File: src/rtl/primo_control.sv
// Control FSM for the primality datapath: walks K from n-1 down to 1, testing
// divisibility of n by repeated subtraction, and freezes P when the walk ends.
module primo_control #(
  parameter int W  = 8,
  parameter int CW = 16
) (
  input  logic          clk,
  input  logic          rst,
  input  logic          start,
  input  logic [W-1:0]  n,
  input  logic [W-1:0]  A,
  input  logic [W-1:0]  K,
  output logic          a1,
  output logic          a2,
  output logic          a3,
  output logic          a4,
  output logic          a5,
  output logic          a6,
  output logic          a7,
  output logic          busy,
  output logic          done,
  output logic [CW-1:0] cycles,
  output logic [1:0]    fsm_state
);

  // Handshake: start is accepted only in IDLE; busy is high from the next
  // cycle through FINISH, and done pulses for exactly the FINISH cycle.
  typedef enum logic [1:0] {
    INIT   = 2'd0,
    IDLE   = 2'd1,
    SUB    = 2'd2,
    FINISH = 2'd3
  } state_t;

  state_t state, state_nx;

  always_ff @(posedge clk) begin
    if (rst) state <= INIT;
    else     state <= state_nx;
  end

  always_ff @(posedge clk) begin
    if (rst) begin
      cycles <= '0;
    end else if (state == IDLE && start) begin
      cycles <= '0;
    end else if (state == SUB && cycles != '1) begin
      cycles <= cycles + 1'b1;
    end
  end

  always_comb begin
    state_nx = state;
    a1 = 1'b0;
    a2 = 1'b0;
    a3 = 1'b0;
    a4 = 1'b0;
    a5 = 1'b0;
    a6 = 1'b0;
    a7 = 1'b0;
    case (state)
      INIT: begin
        state_nx = IDLE;
      end
      IDLE: begin
        a4 = 1'b1;
        a7 = 1'b1;
        // n<2 skips SUB so K=n-1 never wraps to all-ones for n=0.
        if (start) state_nx = (n >= W'(2)) ? SUB : FINISH;
      end
      SUB: begin
        a7 = 1'b1;
        if (K == '0) begin
          a2 = 1'b1;
          a4 = 1'b1;
          a6 = 1'b1;
          state_nx = FINISH;
        end else if (A >= K) begin
          a1 = 1'b1;
          a2 = 1'b1;
          a4 = 1'b1;
          a6 = 1'b1;
        end else if (A == '0) begin
          a3 = 1'b1;
          a5 = 1'b1;
        end else begin
          a3 = 1'b1;
          a6 = 1'b1;
        end
      end
      FINISH: begin
        a2 = 1'b1;
        a4 = 1'b1;
        a6 = 1'b1;
        state_nx = IDLE;
      end
      default: state_nx = INIT;
    endcase
  end

  assign busy      = !rst && (state == SUB || state == FINISH);
  assign done      = !rst && (state == FINISH);
  assign fsm_state = state;

endmodule

File: config.mk
export PLATFORM = asap7
export DESIGN_NAME = primo_control
export DESIGN_NICKNAME = d
export VERILOG_FILES = /design/src/rtl/primo_control.sv
export SDC_FILE = /design/constraint.sdc
export NUM_CORES = 1
export LEC_CHECK = 0
export ABC_AREA = 1
export BUFFER_PORTS_ARGS = -buffer_cell BUFx2_ASAP7_75t_R
export CORE_MARGIN = 3
export CORE_UTILIZATION = 45
export CORNER = BC
export DETAILED_ROUTE_END_ITERATION = 10
export GPL_TIMING_DRIVEN = 0
export PLACE_DENSITY_LB_ADDON = 0.1
export SYNTH_ARGS = -nofsm -noshare
export SYNTH_HDL_FRONTEND = slang
export SYNTH_SLANG_ARGS = --single-unit
export TNS_END_PERCENT = 5
File: constraint.sdc
# times in ps, capacitances in fF
create_clock -name clk -period 190 [get_ports clk]
set_input_delay 38 -clock clk [delete_from_list [all_inputs] [get_ports clk]]
set_output_delay 38 -clock clk [all_outputs]
set_load 0.5 [all_outputs]
## Yosys cells after proc, flatten, opt, wreduce, memory -nomap -nowiden

Index checks and enable logic that the tools add are counted.
Widths: inputs -> output; s select.

| storage, ports and cells | value |
|---|---|
| bits in registers | 18 |
| bits in latches | 0 |
| bits in writable memories | 0 |
| bits in read-only memories | 0 |
| input bits | 27 |
| word-level logic and storage cells | 47 |
| memories | 0 |

| cells by class | value |
|---|---|
| add/sub/neg operators | 1 |
| multipliers | 0 |
| div/mod/pow operators | 0 |
| order comparisons | 2 |
| equality and inequality tests | 6 |
| shift-type cells | 0 |
| multiplexer cells | 22 |
| bitwise logic cells | 0 |
| reductions and logical operators | 14 |

Operators with widths:

| kind | number |
|---|---|
| $add 16x1->16 const B | 1 |
| $logic_not 8->1 | 2 |
| $mux 1 | 16 |
| $ne 16x16->1 const B | 1 |
| $ge 8x2->1 const B | 1 |
| $ge 8x8->1 | 1 |
| $reduce_or 2->1 | 4 |
| $pmux 1 s2 | 3 |
| $pmux 2 s3 | 1 |
| $eq 2x2->1 const B | 2 |
| $logic_and 1x1->1 | 4 |
| $mux 2 | 2 |
| $ne 2x2->1 const B | 2 |
| $eq 2x1->1 const B | 1 |
| $logic_not 2->1 | 1 |
| $reduce_and 2->1 | 1 |
| $logic_not 1->1 | 1 |
| $logic_or 1x1->1 | 1 |

## Logic depth before layout (Yosys ltp)

| depth | value |
|---|---|
| depth after elaboration | 5 |
| gate-level depth with buffers | 9 |

## Least setup slack after synthesis

No wires, ideal clock.

| timing path | value |
|---|---|
| path kind | register to register |
| start point | reg cycles[0] |
| end point | reg cycles[10] |
| library setup time | 15.0 ps |
| arrival | 174.2 ps |
| data required time | 175.0 ps |
| slack | 0.8 ps |
| stages on the path, launching flop included | 10 |
| path buffers | 1 |
| cell sequence | DFFHQNx1 NOR2x2 NAND2x2 NOR3x2 NAND3x2 NOR2x2 AOI21x1 BUFx6f NAND2x1 AOI21x1 |

| between the ends | value |
|---|---|
| cells in the longest elaborated chain, start to end | 2 |
| elaborated cells between the ends (all ways) | 3 |
| those cells by class | add/sub: 1; eq/ne: 1; reduce/logical: 1 |

Ends and longest elaborated chain:

| item | RTL line | text |
|---|---|---|
| start, declared | 22 | `output logic [CW-1:0] cycles,` |
| start signal, assigned | 48 | `cycles <= cycles + 1'b1;` |
| branches (longest 2 deep; another with $add 16x1->16) | -- |  |

Several ways; the timed one is not identified.
A chain may end at the register's enable or synchronous reset.

## Worst setup path after layout

| timing path | value |
|---|---|
| start point | reg state[0], in the netlist fsm_state[0] |
| end point | out a5 |

| between the ends | value |
|---|---|
| cells in the longest elaborated chain, start to end | 2 |

Ends and longest elaborated chain:

| item | RTL line | text |
|---|---|---|
| start, declared | 35 | `state_t state, state_nx;` |
| start signal, assigned | 39 | `else state <= state_nx;` |
| $eq 2x2->1 | 61 | `case (state)` |
| $mux 1 | 61 |  |
| end, declared | 17 | `output logic a5,` |

No other way between the ends.

==> run metrics <==
Worst Clk Skew=about 3 ps; Max Fclk=approximately 4700 MHz; clock slew seen by the registers of the worst setup and hold paths=roughly 26 ps; Compound-Gate Fraction of Synth Area=roughly a quarter; minimum clock period=215 ps; die height=about 13 um; most common cell after layout, fill and taps aside=BUFx2; PD cells=11,400 nW/um2; max-capacitance violation count=0; Hold Violations, Final=0; Syn Inst Count=194; critical-path cell list=BUFx6f -> AND4x1 -> AND5x1 -> AND3x1 -> BUFx3; R2R Setup Slk=-7 ps; Wirelength per Cell=1.73 um; Slew Limit Headroom=approximately 86%; CTS Root Cell=BUFx2; hold buffers post-CTS=0; Cell variety after synth=33; WL final=527 um; combinational power share=between 30% and 40%; grt ovf=0; sequential area share after synthesis=a little under a quarter; final core utilization=about 60%; Worst Path Arrival=approximately 180 ps; ANT cells=0; Clock Latency Late Sink=around 35 ps; Slew Limit Fails=0; RSZ-0062 raised after global routing=true; Setup TNS=-136 ps; Via density=roughly 5.8; Slowest cell on crit path=DFFHQNx1; cell area after synthesis=22.5 um2; row count=25; Die X=13.1 um; Initial DRC Count=42; Leakage=approximately 18 nW; core area=around 47 um2; HP Class=primary input to flip-flop; syn nets=around 220; Final #Nets=between 200 and 300; setup slack after layout=-24.7 ps; share of cells above drive strength 1=roughly 45%; #FFs+latches synth=18; critical path fanouts, max=5; M3 WL=~200 um; DRT Pass-1 Iters=4; Final period util=113%; violated checks=setup timing; highest routed layer=M5; hpwl dp=roughly 460 um; sw frac=31.1%; Fill cells=between 200 and 300; Crit. Startpoint=fsm_state[0]; M2 Wirelength=between 150 and 200 um; M4 WL post-DR=127 um; TritonCTS clock tree=done; Syn Area/Cell=roughly 0.12 um2; Vias=~1,700; htree depth=1; most area-consuming cells after synthesis=DFFHQNx1 (23%), NOR2x1 (8.9%), AOI21x1 (8.3%); largest family of logic cells by synthesized area=simple AND/OR/NAND/NOR gates; type of origin of the critical path=flip-flop; # DRC=0; critical path's largest stage delay=~42 ps; first-pass GRT wire length=823 um; most frequent cells in the layout=BUFx2 (51), INVx1 (27), NOR2x1 (22); largest net degree at the start of global routing=11; endpoint of the worst register-to-register path=cycles[11]; dominant cell type by area after synthesis=DFFHQNx1; CP Data Required Time=152 ps; Sequential Power Share=between 40% and 50%; CTS Buf Count=3; worst vdd ir=roughly 2.7 mV; asr flop ratio synth=0%; FF-to-FF path depth=9; Clock Power Share=between 20% and 30%; Final ANT Viol Nets=0; # IOs=54; Total GRT Usage=under 10%; Simple-Gate Fraction of Synth Area=between 30% and 40%; status=complete, but fails checks; area share of the largest cell type after synthesis=about a quarter; WS Path Type=flip-flop to output port; worst setup path end=a5; total power=around 0.33 mW; Port Buffer Count=52; clock tree sinks=18; Layout area overhead=28.7%; Ys Warns=1; Setup crit end kind=output port; Least-Margin Pin Slew=approximately 45 ps; die area=about 170 um2; Synth Flop Type=DFFHQNx1; number of global-route vias before repair=~1,700; final setup vio count=17; Final Wtd Congestion=0.510; adder-cell share of the synthesized area=around 1.2%; NetSw=slightly above 0.1 mW; P_int=between 0.2 and 0.25 mW; CTS Buffer Depth=2; post-synthesis xor/xnor area fraction=around 5.7%; Starting Density=47.6%; Worst R2R Start=cycles[1]
## per-layer routing
layer  GRT usage [%]  vias up
M1                 -      741
M2              6.55      900
M4              4.83       19
M6                 0        0
M3              6.25       89
M7                 0        -
M5              1.54        0
## metrics by stage
stage          cells  instance area [um2]  setup WS (ps)  hold slack, ps
3_5_place_dp     296                 27.8          -18.1            41.0
3_3_place_gp     296                 27.8          -17.6            40.1
6_report         304                 29.0          -24.7            22.3
4_1_cts          302                 28.8          -26.3            22.2
5_1_grt          304                 29.0          -29.8            22.1
2_1_floorplan    194                 22.5          0.796            38.9
## worst min path at each step
stage	startpoint	to	slack, ps	cells after the start
after floorplan	cycles[10]	cycles[10]	39	1
after global placement	cycles[10]	cycles[10]	40	1
after detailed placement	cycles[10]	cycles[10]	41	1
after CTS	rst	fsm_state[1]	22	3
after global routing	rst	fsm_state[1]	22	3
final	rst	fsm_state[1]	22	3
## cell type report
| class | instances | area [um2] | area share, % |
|---|---|---|---|
| Multi-Input combinational cell | 134 | 15.1 | 51.9 |
| Sequential cell | 18 | 5.28 | 18.2 |
| Timing Repair Buffer | 56 | 4.26 | 14.7 |
| Inverter | 36 | 1.76 | 6.08 |
| Tap cell | 50 | 1.46 | 5.03 |
| Buffer | 6 | 0.846 | 2.92 |
| Clock buffer | 4 | 0.335 | 1.16 |
## what timing repair did
action / 4_1_cts / 5_1_grt
gates cloned: 0 / 0
pin swaps: 5 / 1
endpoints found under the setup margin: 17 / 17
setup buffers: 2 / 2
endpoints found under the hold margin: 0 / 0
gates resized for setup: 16 / 2
## worst max-delay path: cells and delay by family, from the launching register on
family	cells	cell delay, ps
buffers and inverters	2	29
DFF	1	42
and+or+nand+nor	3	70
## power groups by stage
stage / registers, mW / clock network, mW / logic [mW]
floorplan: 0.152 / 0 / 0.0608
global placement: 0.152 / 0 / 0.0896
detailed placement: 0.152 / 0 / 0.0898
CTS: 0.147 / 0.0851 / 0.0969
global route: 0.147 / 0.0898 / 0.105
finish: 0.147 / 0.0841 / 0.100
## cells by family after synthesis
kind of cell,count (synthesis)
adders and majority gates,2
AOI/OAI and AO/OA,52
xor gates and xnor gates,8
and+or+nand+nor,72
DFF,18
buffers and inverters,42
## flip-flops by register name, summed over array words and instances, names as in the netlist
name,count
cycles,16
fsm_state,2
## synth_stat cells (all sizes together), types with 3 or more instances
cell and number:
NOR3 4, OAI21 16, INV 36, AOI21 16, XOR2 7, DFFHQN 18
NAND3 3, AND2 9, NOR2 27, OA21 5, AND3 6, AO21 10
NAND2 16, BUF 6
Power figures use the tool's default switching activity.
